File: config.mk
export PLATFORM = asap7
export DESIGN_NAME = instr_fetch_flat
export DESIGN_NICKNAME = d
export VERILOG_FILES = /design/src/rtl/fetch_pkg.sv /design/src/rtl/instr_fetch_if.sv /design/src/rtl/fetch_fifo.sv /design/src/rtl/instr_fetch.sv /design/src/flat_wrapper.sv
export SDC_FILE = /design/constraint.sdc
export NUM_CORES = 1
export LEC_CHECK = 0
export BUFFER_PORTS_ARGS = -buffer_cell BUFx2_ASAP7_75t_R
export CAP_MARGIN = 20
export CORE_MARGIN = 1
export CORE_UTILIZATION = 53
export CORNER = TC
export CTS_CLUSTER_SIZE = 10
export DETAILED_ROUTE_END_ITERATION = 6
export GPL_ROUTABILITY_DRIVEN = 0
export MAX_ROUTING_LAYER = M5
export PLACE_DENSITY = 0.89
export SLEW_MARGIN = 15
export SYNTH_ARGS = -nofsm -noshare
export SYNTH_HDL_FRONTEND = slang
export SYNTH_SLANG_ARGS = --single-unit
File: constraint.sdc
# times in ps, capacitances in fF
create_clock -name clock -period 300 [get_ports clock]
set_clock_uncertainty 10 [all_clocks]
set_input_delay 60 -clock clock [delete_from_list [all_inputs] [get_ports clock]]
set_output_delay 60 -clock clock [all_outputs]
set_load 0.5 [all_outputs]
File: src/rtl/fetch_pkg.sv
`default_nettype none
// ============================================================================
// Module   : fetch_pkg
// Brief    : Shared types and constants for the instruction fetch unit.
// Revision : 1.0 - initial release
// ============================================================================
package fetch_pkg;

   localparam int AW_DEF  = 32;
   localparam int DW_DEF  = 32;
   localparam int ENTRY_W = AW_DEF + DW_DEF;

   localparam logic [7:0] TIMEOUT_MAX = 8'd255;

   typedef enum logic [1:0] {
      IDLE = 2'd0,
      WAIT = 2'd1,
      DROP = 2'd2
   } fetch_state_t;

endpackage
`default_nettype wire

File: src/rtl/instr_fetch_if.sv
`default_nettype none
// ============================================================================
// Module   : instr_fetch_if
// Brief    : PC stream, memory read and decode handshakes of the fetch unit.
// Revision : 1.0 - initial release
// ============================================================================
interface instr_fetch_if #(
   parameter int AW = 32,
   parameter int DW = 32
);
   logic [AW-1:0] pc_in;
   logic          pc_valid;
   logic          pc_ready;
   logic          redirect;
   logic          mem_req;
   logic [AW-1:0] mem_addr;
   logic          mem_ack;
   logic [DW-1:0] mem_rdata;
   logic          instr_valid;
   logic          instr_ready;
   logic [DW-1:0] instr_out;
   logic [AW-1:0] instr_pc;
   logic          fetch_err;

   // slave is the fetch unit; master is the surrounding pipeline and memory
   modport slave (
      input  pc_in, pc_valid, redirect, mem_ack, mem_rdata, instr_ready,
      output pc_ready, mem_req, mem_addr, instr_valid, instr_out, instr_pc, fetch_err
   );

   modport master (
      output pc_in, pc_valid, redirect, mem_ack, mem_rdata, instr_ready,
      input  pc_ready, mem_req, mem_addr, instr_valid, instr_out, instr_pc, fetch_err
   );

endinterface
`default_nettype wire

File: src/rtl/fetch_fifo.sv
`default_nettype none
// ============================================================================
// Module   : fetch_fifo
// Brief    : Small synchronous FIFO of {pc, instruction} entries with flush.
// Revision : 1.0 - initial release
// ============================================================================
module fetch_fifo
   import fetch_pkg::*;
#(
   parameter int DEPTH = 4,
   parameter int W     = ENTRY_W,
   localparam int PW   = $clog2(DEPTH),
   localparam int CW   = PW + 1
) (
   input  wire logic          clock,
   input  wire logic          reset,
   input  wire logic          push,
   input  wire logic          pop,
   input  wire logic          flush,
   input  wire logic [W-1:0]  din,
   output      logic [CW-1:0] count,
   output      logic [W-1:0]  head
);

   localparam logic [CW-1:0] FULL = CW'(DEPTH);

   logic [W-1:0]  store [DEPTH];
   logic [PW-1:0] wr_ptr;
   logic [PW-1:0] rd_ptr;
   logic          do_push;
   logic          do_pop;

   assign do_pop  = pop && (count != '0);
   assign do_push = push && ((count != FULL) || do_pop);
   assign head    = store[rd_ptr];

   always_ff @(posedge clock) begin
      if (reset) begin
         wr_ptr <= '0;
         rd_ptr <= '0;
         count  <= '0;
         for (int i = 0; i < DEPTH; i++) begin
            store[i] <= '0;
         end
      end else if (flush) begin
         wr_ptr <= '0;
         rd_ptr <= '0;
         count  <= '0;
      end else begin
         if (do_push) begin
            store[wr_ptr] <= din;
            wr_ptr        <= wr_ptr + PW'(1);
         end
         if (do_pop) begin
            rd_ptr <= rd_ptr + PW'(1);
         end
         // power-of-two depth lets the pointers wrap on their own
         case ({do_push, do_pop})
            2'b10:   count <= count + CW'(1);
            2'b01:   count <= count - CW'(1);
            default: count <= count;
         endcase
      end
   end

endmodule
`default_nettype wire

File: src/rtl/instr_fetch.sv
`default_nettype none
// ============================================================================
// Module   : instr_fetch
// Brief    : Fetches PC words over req/ack and buffers {pc, instr} for decode.
//            Define FETCH_TIMEOUT_EN for the stuck-request watchdog.
// Revision : 1.0 - initial release
// ============================================================================
module instr_fetch
   import fetch_pkg::*;
#(
   parameter int DEPTH = 4,
   parameter int AW    = AW_DEF,
   parameter int DW    = DW_DEF
) (
   input  wire logic     clock,
   input  wire logic     reset,
   instr_fetch_if.slave  bus
);

   localparam int CW = $clog2(DEPTH) + 1;
   localparam logic [CW-1:0] FULL = CW'(DEPTH);

   fetch_state_t     state;
   logic             mem_req;
   logic [AW-1:0]    mem_addr;
   logic [CW-1:0]    count;
   logic [AW+DW-1:0] head;
   logic             pc_ready;
   logic             accept;
   logic             push;
   logic             pop;

   // a PC is taken only with a free slot, so the returning ack can always push
   assign pc_ready = !reset && !bus.redirect && (state == IDLE) && (count < FULL);
   assign accept   = bus.pc_valid && pc_ready;
   assign push     = (state == WAIT) && bus.mem_ack && !bus.redirect;
   assign pop      = (count != '0) && bus.instr_ready;

   fetch_fifo #(
      .DEPTH (DEPTH),
      .W     (AW + DW)
   ) u_fifo (
      .clock (clock),
      .reset (reset),
      .push  (push),
      .pop   (pop),
      .flush (bus.redirect),
      .din   ({mem_addr, bus.mem_rdata}),
      .count (count),
      .head  (head)
   );

   assign bus.pc_ready    = pc_ready;
   assign bus.mem_req     = mem_req;
   assign bus.mem_addr    = mem_addr;
   assign bus.instr_valid = (count != '0);
   assign bus.instr_pc    = head[AW+DW-1:DW];
   assign bus.instr_out   = head[DW-1:0];

`ifdef FETCH_TIMEOUT_EN
   logic [7:0] timer;
   logic       fetch_err;
   assign bus.fetch_err = fetch_err;
`else
   assign bus.fetch_err = 1'b0;
`endif

   always_ff @(posedge clock) begin
      if (reset) begin
         state    <= IDLE;
         mem_req  <= 1'b0;
         mem_addr <= '0;
`ifdef FETCH_TIMEOUT_EN
         timer     <= 8'd0;
         fetch_err <= 1'b0;
`endif
      end else begin
         case (state)
            IDLE: begin
               if (accept) begin
                  mem_addr <= bus.pc_in;
                  mem_req  <= 1'b1;
                  state    <= WAIT;
               end
            end
            WAIT: begin
               if (bus.mem_ack) begin
                  mem_req <= 1'b0;
                  state   <= IDLE;
               end else if (bus.redirect) begin
                  state <= DROP;
               end
            end
            DROP: begin
               // the request stays up until memory answers; the data is thrown away
               if (bus.mem_ack) begin
                  mem_req <= 1'b0;
                  state   <= IDLE;
               end
            end
            default: begin
               mem_req <= 1'b0;
               state   <= IDLE;
            end
         endcase
`ifdef FETCH_TIMEOUT_EN
         if (state == IDLE || bus.mem_ack) begin
            timer <= 8'd0;
         end else if (timer == TIMEOUT_MAX - 8'd1) begin
            timer     <= 8'd0;
            fetch_err <= 1'b1;
            mem_req   <= 1'b0;
            state     <= IDLE;
         end else begin
            timer <= timer + 8'd1;
         end
`endif
      end
   end

endmodule
`default_nettype wire

File: src/flat_wrapper.sv
// flat-port wrapper written by rule: the top's interface ports become plain ports
module instr_fetch_flat import fetch_pkg::*;
#(
   parameter int DEPTH = 4,
   parameter int AW    = AW_DEF,
   parameter int DW    = DW_DEF
)
  (clock, reset, bus_pc_in, bus_pc_valid, bus_redirect, bus_mem_ack, bus_mem_rdata, bus_instr_ready, bus_pc_ready, bus_mem_req, bus_mem_addr, bus_instr_valid, bus_instr_out, bus_instr_pc, bus_fetch_err);
  instr_fetch_if #(.AW(AW), .DW(DW)) bus_i ();
  input  wire logic clock;
  input  wire logic reset;
  input wire logic [$bits(bus_i.pc_in)-1:0] bus_pc_in;
  input wire logic [$bits(bus_i.pc_valid)-1:0] bus_pc_valid;
  input wire logic [$bits(bus_i.redirect)-1:0] bus_redirect;
  input wire logic [$bits(bus_i.mem_ack)-1:0] bus_mem_ack;
  input wire logic [$bits(bus_i.mem_rdata)-1:0] bus_mem_rdata;
  input wire logic [$bits(bus_i.instr_ready)-1:0] bus_instr_ready;
  output wire logic [$bits(bus_i.pc_ready)-1:0] bus_pc_ready;
  output wire logic [$bits(bus_i.mem_req)-1:0] bus_mem_req;
  output wire logic [$bits(bus_i.mem_addr)-1:0] bus_mem_addr;
  output wire logic [$bits(bus_i.instr_valid)-1:0] bus_instr_valid;
  output wire logic [$bits(bus_i.instr_out)-1:0] bus_instr_out;
  output wire logic [$bits(bus_i.instr_pc)-1:0] bus_instr_pc;
  output wire logic [$bits(bus_i.fetch_err)-1:0] bus_fetch_err;
  assign bus_i.pc_in = bus_pc_in;
  assign bus_i.pc_valid = bus_pc_valid;
  assign bus_i.redirect = bus_redirect;
  assign bus_i.mem_ack = bus_mem_ack;
  assign bus_i.mem_rdata = bus_mem_rdata;
  assign bus_i.instr_ready = bus_instr_ready;
  assign bus_pc_ready = bus_i.pc_ready;
  assign bus_mem_req = bus_i.mem_req;
  assign bus_mem_addr = bus_i.mem_addr;
  assign bus_instr_valid = bus_i.instr_valid;
  assign bus_instr_out = bus_i.instr_out;
  assign bus_instr_pc = bus_i.instr_pc;
  assign bus_fetch_err = bus_i.fetch_err;
  instr_fetch #(.DEPTH(DEPTH), .AW(AW), .DW(DW)) u_core (.clock(clock), .reset(reset), .bus(bus_i));
endmodule
# After elaboration in Yosys (flattened, before gate mapping)
# Memories as Yosys holds them, arrays and structs flattened. A register that Yosys moved wholly into a read port is not among the register bits.
# Index checks and enable logic that the tools add are counted.
# classes
add_sub_neg	4
order_cmp	1
n_eq_ne	9
muxes	20
n_reduce_logical	21
# ops
cell	count
$mux W64	1
$reduce_or A64 Y1	1
$mux W2	7
$logic_and A1 B1 Y1	9
$mux W1	9
$ne A3 B3 Y1 const B	2
$pmux W2 S3	1
$pmux W3 S2	1
$add A2 B1 Y2 const B	2
$eq A2 B1 Y1 const B	2
$eq A2 B2 Y1 const B	2
$ne A2 B1 Y1 const B	2
$reduce_and A2 Y1	2
$reduce_or A2 Y1	2
$add A3 B1 Y3 const B	1
$lt A3 B3 Y1 const B	1
$reduce_and A3 Y1	1
$reduce_bool A3 Y1	1
$sub A3 B1 Y3 const B	1
$logic_not A1 Y1	2
$logic_not A2 Y1	1
$ne A2 B2 Y1 const B	1
$pmux W1 S2	1
$reduce_bool A2 Y1	1
$logic_or A1 B1 Y1	1
# word_totals
regBits	42
mem_bits_rw	256
out_inout_bits	100
memories	1
# mem_list
memory	words	word_bits	rd	rd_clocked_by_memory_dff	write_ports	line_no	text
u_core.u_fifo.store	4	64	1	1	4	fetch_fifo.sv:27	logic [W-1:0] store [DEPTH];

# Logic depth before layout (Yosys ltp)
# Gate-level depths: netlist (run 1).
# logic_depth
ltp_word	11
mapped_depth	8
mapped_depth_nobuf	5

# Hierarchy
# Synthesis (run 1) repeated with hierarchy kept, for this count alone.
# hier_totals
hier_cells	1799
area_unflattened_um2	217.359
# by_module_without_submodules
mod	instances	cells_per_inst	area_each_um2
fetch_fifo	1	1624	194.308
instr_fetch	1	175	23.051

# Least setup slack after synthesis (run 1)
# Ideal clock, no wire load.
# synth_timing
kind	register -> register
startpoint	register u_core.state[0]
endpoint	memory u_core.u_fifo.store[0][24] (netlist name)
setup_ps	18.2
t_arrival_ps	267.0
required_time_ps	271.8
setup_slack_ps	4.8
stages_incl_launch_ff	8
path_buffers	2
period_less_slack_ps	295.2
path_cell_list	DFFHQNx1 INVx1 AND4x2 BUFx3 AND5x2 BUFx3 AO21x1 OA21x2
# synth_lines
element	line_no	text
start, declared	instr_fetch.sv:23	fetch_state_t state;
start signal, assigned	instr_fetch.sv:70	state <= IDLE;
start signal, assigned	instr_fetch.sv:83	state <= WAIT;
start signal, assigned	instr_fetch.sv:89	state <= IDLE;
end, declared	fetch_fifo.sv:27	

==> flow_summary.ini, run 1 <==
[worst_setup_path]
reg2reg_slack_ps = -25
crit_top_cell = BUFx12f
r2r_start = u_core.state[1]$_SDFFE_PP0P_
crit_chain = BUFx12f > BUFx12f > NAND2x1 > OA211x2 > AO21x1 > BUFx2
worstSetupPathType = reg -> out
cp.required_ps = 230
r2r_end = u_core.u_fifo.store[1][52]$_SDFFCE_PN0P_
rr_worst_depth = 8
end_kind = output port
arrival_ps = 332
cp_slowest_cell = DFFHQNx3
crit_family = flip-flops
start_kind = register
crit_buf_inv = 3
slowest_delay_ps = 79
worstPathMaxFanout = 14

[flow_run]
cap_violations = 0

[synthesis]
yosysWarnings = 1
synth-seq-area-share_pct = 45.3
ys_types = 37
syn_area_sq_um = 193
postSynthCellCount = 1464
synth_area_per_cell_sq_um = 0.132
synth_nets = 1534
ys_ff_latch = 300

[floorplanning]
ios = 170
dieHeight_um = 21.1
start_util_pct = 53.6
core_area_sq_um = 360
die_area_sq_um = 445
rows = 70
die_x_um = 21.1

[clocking]
cts.sinks = 300
path_clk_slew_ps = 16
h-tree-depth = 2
cts-root-buf = BUFx4
insertion_delay_ps = 97
cts_tree = built
numCtsBuffers = 37
cts_buffer_depth = 3

[cells_and_area]
drive_above_1_share_pct = 39.7
area_growth_pct = 24.0
final_core_util_pct = 66.5
fin_area_sq_um = 240
multiInputGateArea_sq_um = 86.4
layout.nets = 1887
fill_cells = 1325
regArea_sq_um = 87.5
num_antenna_cells = 0

[sta]
worst_pin_slew_ps = 150
period_share_pct = 134
final_hold_viol_count = 0
setup_tns_ps = -9214
slew_viol_final = 0
setup_violations = 308
rsz0062_at_grt = true
finalCriticalPeriod_ps = 402
timing.final.ws_setup_ps = -102
fmax_ghz = 2.49
relSlewSlack_pct = 53.2
hold_slack_ps = 3.78

[global_routing]
grt_max_degree = 77
grt_pass1_vias = 13600
overflow = 0
grtUsageTotal_pct = 15.2
grt_pass1_wl_um = 6920

[pwr]
seqPwrFrac_pct = 54.5
ir_worst_vdd_uv = 3450
leakagePower_nw = 278
netSwitchingFraction_pct = 22.3
combPwrFrac_pct = 6.5
power_mw = 2.23
p_per_area_nw_per_um2 = 9300
p_switching_mw = 0.497
clkPwrFrac_pct = 39.1
p_int_mw = 1.73

[drt]
routed_wl_um = 5180
drc = 0
viasPerCell = 8.06
drtIter0Drc = 438
vias = 15900
first_pass_iters = 4
ant_nets = 0
routedWlPerCell_um = 2.63

[run_status]
violations = setup timing
status = finished, violations left

[hold_path]
holdPathStages = 3
min_to = u_core.bus.mem_addr[11]$_SDFFE_PP0P_
hold_class = in -> reg
hp-start = bus_pc_in[11]

[placed_design]
port_buffers = 168
post_dp_cell_area_sq_um = 207
hpwl_um = 2790
per-stage QoR:
step	cells	setup WS [ps]
after detailed placement	1710	-17.8
after global routing	1971	-111
final	1971	-102
after global placement	1710	-15.7
after floorplan	1464	4.79
after CTS	1895	-89.6
layer usage:
| layer | global-route usage, % | vias up | routed length [um] |
|---|---|---|---|
| M1 | - | 5764 | - |
| M2 | 26.5 | 8297 | 1630 |
| M3 | 24.2 | 1574 | 2580 |
| M4 | 2.63 | 260 | 753 |
| M5 | 3.40 | 0 | 222 |
| M6 | - | 0 | 0 |
| M7 | - | - | 0 |
state kept, by name, summed over array words and instances, names as in the netlist, named ones only:
| signal | flops |
|---|---|
| u_core.u_fifo.rd_ptr | 2 |
| u_core.bus.mem_req | 1 |
| u_core.u_fifo.wr_ptr | 2 |
| u_core.u_fifo.store | 256 |
| u_core.bus.mem_addr | 32 |
| u_core.u_fifo.count | 3 |
| u_core.state | 2 |
Yosys cell counts, drive strengths merged:
| master | n | area share [%] |
|---|---|---|
| MAJ | 1 | 0.068 |
| AO21 | 195 | 8.8 |
| DFFHQN | 300 | 45 |
| BUF | 134 | 6.1 |
| INV | 205 | 4.7 |
| TIELO | 1 | 0.023 |
| OR5 | 2 | 0.12 |
| OAI22 | 32 | 2.4 |
| AND4 | 6 | 0.33 |
| NOR3 | 1 | 0.083 |
| AO22 | 32 | 2.2 |
| OAI21 | 97 | 5.9 |
| AND2 | 1 | 0.045 |
| AOI211 | 1 | 0.091 |
| OR3 | 71 | 3.2 |
| XOR2 | 1 | 0.083 |
| AO32 | 64 | 3.9 |
| NAND2 | 69 | 3.1 |
| AND3 | 10 | 0.45 |
| OA211 | 96 | 5.8 |
| OA21 | 67 | 3.5 |
| NAND3 | 1 | 0.083 |
| OR4 | 2 | 0.11 |
| NOR2 | 68 | 3.1 |
| OR2 | 3 | 0.18 |
| AND5 | 4 | 0.42 |
placed cells by master, fill, tap and decap left out, types with 3 or more instances in the layout:
master    Yosys  layout
AND3x1       10      10
AND5x2        2       4
OA21x2       67      67
BUFx4         0       9
BUFx8         0      35
OAI21x1      97      97
AND4x2        2       4
AO21x1      195     195
BUFx2       102     279
INVx2         2       4
BUFx12f       7      29
INVx3         0       3
INVx1       203     200
DFFHQNx1    300     298
NOR2x1       68      67
BUFx4f        3       8
AO32x2        5       5
BUFx6f        3      65
BUFx3        19      67
OR3x1        70      69
NAND2x1      69      68
AO32x1       59      59
OAI22x1      32      32
OA211x2      96      96
AO22x2        0      31
worst max-delay path by stage:
stage / end / cells after the start / from / slack, ps
CTS: bus_instr_pc[27] / 6 / register / -90
finish: bus_instr_out[23] / 6 / register / -102
detailed placement: u_core.u_fifo.store[2][7]$_SDFFCE_PN0P_ / 8 / bus_mem_ack / -18
global route: bus_instr_pc[9] / 6 / register / -111
floorplan: u_core.u_fifo.store[0][24]$_SDFFCE_PN0P_ / 7 / u_core.state[0]$_SDFFE_PP0P_ / 5
global placement: u_core.u_fifo.store[2][6]$_SDFFCE_PN0P_ / 8 / bus_mem_ack / -16
layout make-up:
type / instances / area share [%]
flip-flops and latches: 300 / 36.5
inverters: 205 / 3.78
clock inverters: 3 / 0.103
well taps: 140 / 1.70
repair buffers: 446 / 18.8
multi-input cells: 826 / 36.1
tie cells: 1 / 0.0182
clock buffers: 50 / 3.07
timing repair:
| item | 4_1_cts | 5_1_grt |
|---|---|---|
| cloned | 15 | 39 |
| resized for setup | 78 | 164 |
| setup buffers | 15 | 25 |
| hold buffers | 102 | 19 |
| pin swaps | 32 | 97 |
| endpoints found under the hold margin | 161 | 19 |
| endpoints found under the setup margin | 173 | 308 |
power by group through the flow:
stage / Combinational, mW / Sequential, mW / Clock, mW
finish: 0.144 / 1.21 / 0.870
floorplan: 0.0637 / 1.25 / 0
global route: 0.149 / 1.21 / 0.899
global placement: 0.103 / 1.25 / 0
CTS: 0.131 / 1.22 / 0.860
detailed placement: 0.104 / 1.25 / 0
cell families after synthesis:
kind of cell	count (synthesis)	synth area share [%]
AO/OA/AOI/OAI	584	32.6
XOR/XNOR	1	0.0830
flip-flops	300	45.3
adder cells (fa/ha/maj)	1	0.0679
other	1	0.0226
buffers and inverters	339	10.7
AND/OR/NAND/NOR	238	11.3
worst min-delay path: stages:
cell and delay [ps]:
BUFx2 15, BUFx2 18, OA211x2 30
Note: power is estimated with default switching activity, not from simulation.
==> inputs of run 2 (changes only) <==
Settings changed: MAX_ROUTING_LAYER M5 to default.
==> run 2 against run 1 <==
  * Utilization grew 1.4 points
  * The flow still finishes with violations (setup timing)
  * Critical path type unchanged
  * First-iteration DRC count grew 9.1%
  * Combinational power is essentially flat
  * Non-clock buffer count grew 12
==> flow_summary.ini, run 2 (synthesis gave the netlist of run 1 again) <==
[drt]
drc = 0
vias = 16200
drtIter0Drc = 478
first_pass_iters = 4
routed_wl_um = 5460
routedWlPerCell_um = 2.75
ant_nets = 0
viasPerCell = 8.16

[worst_setup_path]
arrival_ps = 330
rr_worst_depth = 8
r2r_start = u_core.state[0]$_SDFFE_PP0P_
reg2reg_slack_ps = -21
r2r_end = u_core.u_fifo.store[3][50]$_DFFE_PP_
start_kind = register
worstSetupPathType = reg -> out
worstPathMaxFanout = 9
critPathCapture = bus_instr_out[29]
cp.required_ps = 230
end_kind = output port

[cells_and_area]
multiInputGateArea_sq_um = 87.1
drive_above_1_share_pct = 40.2
regArea_sq_um = 87.5
final_common_cell = DFFHQNx1
largest_reg_flops = 256
num_antenna_cells = 0
final-instance-count-excl-fill = 1988
area_growth_pct = 26.5
layout.nets = 1899
final_cell_mix = DFFHQNx1 (298), BUFx2 (261), INVx1 (200)
fill_cells = 1276
max_flop_register = u_core.u_fifo.store
largestRegisters = u_core.u_fifo.store: 256 flops, u_core.bus.mem_addr: 32 flops, u_core.u_fifo.count: 3 flops

[pwr]
seqPwrFrac_pct = 53.2
ir_worst_vdd_uv = 3690
p_per_area_nw_per_um2 = 9330
power_mw = 2.28
p_switching_mw = 0.504
combPwrFrac_pct = 6.4
clkPwrFrac_pct = 40.4
netSwitchingFraction_pct = 22.1
p_int_mw = 1.78
leakagePower_nw = 291

[sta]
relSlewSlack_pct = 45.5
timing.final.ws_setup_ps = -100
setup_violations = 280
worst_pin_slew_ps = 174
fmax_ghz = 2.50
final_hold_viol_count = 0
setup_tns_ps = -8576
hold_slack_ps = 4.72
rsz0062_at_grt = true
slew_viol_final = 0
finalCriticalPeriod_ps = 400
period_share_pct = 133

[clocking]
numCtsBuffers = 37
insertion_delay_ps = 95
path_clk_slew_ps = 15
cts_buffer_depth = 3
h-tree-depth = 2
cts.sinks = 300
cts-root-buf = BUFx4
cts_tree = built

[floorplanning]
start_util_pct = 53.6
ios = 170
core_area_sq_um = 360
die_x_um = 21.1
dieHeight_um = 21.1
rows = 70
die_area_sq_um = 445

[global_routing]
grtUsageTotal_pct = 12.7
grt_pass1_wl_um = 7500
grt_use_m3_pct = 27.2
grt_util_m2_pct = 27.9
top_usage_layer = M2
grt_pass1_vias = 14300
grt_max_degree = 77
overflow = 0
use_m4_pct = 3.30

[run_status]
status = finished, violations left
violations = setup timing

[placed_design]
dp_cells = 1707
dp_slack_ps = -18.8
hpwl_um = 2820
port_buffers = 168

[hold_path]
hold_class = in -> reg

[flow_run]
cap_violations = 0
## run 2: changes by cell type in the layout (fill, tap and decap cells not counted), moves of 5 or more
cell / delta
BUFx4f: +6
BUFx6f: -5
BUFx12f: +8
BUFx3: +23
NAND2x2: +10
BUFx2: -18
AO22x2: -11
NAND2x1: -10
AO22x1: +11
## run 2: layout make-up
type                    instances  area share, %
clock buffers                  56           3.32
flip-flops and latches        300           35.8
well taps                     140           1.67
repair buffers                458           19.8
inverters                     205           3.70
clock inverters                 2         0.0596
multi-input cells             826           35.6
tie cells                       1         0.0179
## run 2: per-stage QoR
stage / cell area [sq um] / util, %
global route: 245 / 67.9
floorplan: 193 / -
finish: 245 / 67.9
detailed placement: 207 / 57.4
global placement: 207 / 57.4
CTS: 234 / 64.9
## run 2: power by group through the flow
stage          combinational (mW)  clock [mW]  sequential (mW)
4_1_cts                     0.135       0.909             1.22
5_1_grt                     0.151       0.949             1.21
3_5_place_dp                0.104           0             1.25
6_report                    0.146       0.922             1.21
2_1_floorplan              0.0637           0             1.25
3_3_place_gp                0.102           0             1.25
## run 2: routing by layer
| layer | up-vias | wire [um] |
|---|---|---|
| M1 | 5794 | - |
| M2 | 8480 | 1600 |
| M3 | 1660 | 2720 |
| M4 | 284 | 856 |
| M5 | 2 | 286 |
| M6 | 0 | 0 |
| M7 | - | 0 |
## run 2: how the worst min path moves through the flow
stage,from,to,cells after the start
floorplan,u_core.u_fifo.store[1][33]$_SDFFCE_PN0P_,u_core.u_fifo.store[1][33]$_SDFFCE_PN0P_,1
global placement,u_core.u_fifo.store[1][39]$_SDFFCE_PN0P_,u_core.u_fifo.store[1][39]$_SDFFCE_PN0P_,1
detailed placement,u_core.u_fifo.store[1][59]$_SDFFCE_PN0P_,u_core.u_fifo.store[1][59]$_SDFFCE_PN0P_,1
CTS,bus_mem_rdata[4],u_core.u_fifo.store[2][4]$_SDFFCE_PN0P_,3
global route,bus_pc_in[1],u_core.bus.mem_addr[1]$_SDFFE_PP0P_,3
finish,bus_pc_in[22],u_core.bus.mem_addr[22]$_SDFFE_PP0P_,3
## run 2: critical path, cell delays in order, from the launching register on
cell      delay (ps)
DFFHQNx3          73
BUFx6f            28
BUFx12f           24
BUFx16f           24
OA211x2           33
AO21x1            26
BUFx3             20
## run 2: repair_timing
item	CTS	global route
hold endpoints to repair	162	14
resized for setup	143	121
endpoints found under the setup margin	163	326
hold buffers	109	13
setup buffers	18	28
cloned	31	30
pin swaps	62	65
==> inputs of run 3 (changes only) <==
Settings changed: PLACE_DENSITY 0.89 to 0.78.
==> run 3 against run 2 <==
  * The flow still finishes with violations (setup timing)
  * Critical endpoint is now bus_instr_pc[10]
  * Global-route usage is 0.84 points lower
  * Final cell count fell by 0.25%
  * Sequential power hardly changed
  * Setup slack lost 1.5 ps
  * Critical path type unchanged
==> flow_summary.ini, run 3 (synthesis gave the netlist of run 1 again) <==
[worst_setup_path]
end_kind = output port
worstPathMaxFanout = 8
start_kind = register
reg2reg_slack_ps = -40
crit_chain = BUFx6f > BUFx12f > BUFx6f > NAND2x1 > OA211x2 > AO21x1 > BUFx2
cp.required_ps = 230
crit_top_cell = BUFx6f
rr_worst_depth = 10
slowest_delay_ps = 67
r2r_start = u_core.state[0]$_SDFFE_PP0P_
cp_slowest_cell = DFFHQNx3
arrival_ps = 332
r2r_end = u_core.u_fifo.store[0][15]$_SDFFCE_PN0P_
worstSetupPathType = reg -> out

[floorplanning]
start_util_pct = 53.6
core_area_sq_um = 360
dieHeight_um = 21.1
rows = 70
die_x_um = 21.1
die_area_sq_um = 445
ios = 170

[clocking]
cts-root-buf = BUFx4
numCtsBuffers = 37
path_clk_slew_ps = 15
cts_tree = built
h-tree-depth = 2
insertion_delay_ps = 98
cts_buffer_depth = 3
cts.sinks = 300

[global_routing]
grt_pass1_vias = 13900
grt_max_degree = 73
grtUsageTotal_pct = 11.9
grt_pass1_wl_um = 7020
overflow = 0

[sta]
fmax_ghz = 2.49
setup_violations = 321
period_share_pct = 134
slew_viol_final = 0
final_hold_viol_count = 0
hold_slack_ps = 6.35
rsz0062_at_grt = true
timing.final.ws_setup_ps = -102
worst_pin_slew_ps = 144
relSlewSlack_pct = 55.0
finalCriticalPeriod_ps = 402
setup_tns_ps = -11359

[hold_path]
holdPathStages = 4
hold_class = in -> reg
hp-start = bus_mem_ack
min_to = u_core.state[0]$_SDFFE_PP0P_

[drt]
viasPerCell = 7.79
wl_m3_um = 2400
routed_wl_um = 4850
m4WireLength_um = 697
top_layer = M5
routedWlPerCell_um = 2.45
vias = 15400
wirelength_m2_um = 1620
drc = 0
ant_nets = 0
drtIter0Drc = 444
first_pass_iters = 4

[cells_and_area]
layout.nets = 1897
num_antenna_cells = 0
max_flop_register = u_core.u_fifo.store
fin_area_sq_um = 243
largest_reg_flops = 256
final_core_util_pct = 67.4
area_growth_pct = 25.6
final_cell_mix = DFFHQNx1 (294), BUFx2 (278), INVx1 (198)
fill_cells = 1603
largestRegisters = u_core.u_fifo.store: 256 flops, u_core.bus.mem_addr: 32 flops, u_core.u_fifo.count: 3 flops
final_common_cell = DFFHQNx1
drive_above_1_share_pct = 40.2

[pwr]
power_mw = 2.30
p_per_area_nw_per_um2 = 9480
ir_worst_vdd_uv = 4270
leakagePower_nw = 283

[flow_run]
cap_violations = 0

[placed_design]
hpwl_um = 2730
post_dp_cell_area_sq_um = 208
port_buffers = 168

[run_status]
status = finished, violations left
violations = setup timing
## run 3: worst max-delay path by stage
| stage | startpoint | to |
|---|---|---|
| 2_1_floorplan | u_core.state[0]$_SDFFE_PP0P_ | u_core.u_fifo.store[0][24]$_SDFFCE_PN0P_ |
| 3_3_place_gp | bus_mem_ack | u_core.u_fifo.store[2][0]$_SDFFCE_PN0P_ |
| 3_5_place_dp | bus_mem_ack | u_core.u_fifo.store[2][0]$_SDFFCE_PN0P_ |
| 4_1_cts | register | bus_instr_pc[31] |
| 5_1_grt | register | bus_instr_out[20] |
| 6_report | register | bus_instr_pc[10] |
## run 3: metrics by stage
stage          cells  setup slack (ps)
2_1_floorplan   1464              4.79
3_3_place_gp    1712             -12.9
3_5_place_dp    1712             -16.1
4_1_cts         1918             -98.2
5_1_grt         1983              -111
6_report        1983              -102
## run 3: layout make-up
type	instances	area [sq um]	share of cell area, %
multi-input combinational	824	86.1	35.5
clock inverter	1	0.0729	0.0300
clock buffer	54	8.34	3.44
tap	140	4.08	1.68
inverter	205	9.10	3.75
sequential	300	87.6	36.1
tie	1	0.0437	0.0180
timing repair buffer	458	47.4	19.5
## run 3: critical path, delay by kind of cell (launching register included)
| family | cells | cell delay (ps) |
|---|---|---|
| buf+inv | 4 | 90 |
| flops | 1 | 67 |
| compound gates | 2 | 62 |
| simple gates | 1 | 9 |
## run 3: repair_timing
item                                    CTS  global route
gates cloned                             14            26
endpoints found under the hold margin   165             9
setup buffers                            12            34
hold buffers                            125             9
pin swaps                                10            67
endpoints found under the setup margin   69           269
gates resized for setup                  68           140
## run 3: where the power goes
group | switching [mW] | leakage (nW) | internal, mW
Sequential | 0.0115 | 66.1 | 1.20
Clock | 0.410 | 11.2 | 0.524
Combinational | 0.0728 | 206 | 0.0804
Total | 0.494 | 283 | 1.81
## run 3: metal layers
layer	vias up	global-route usage, %
M7	-	0
M6	0	0
M5	0	2.86
M4	181	3.29
M3	1302	24.5
M2	8175	27.2
M1	5781	-
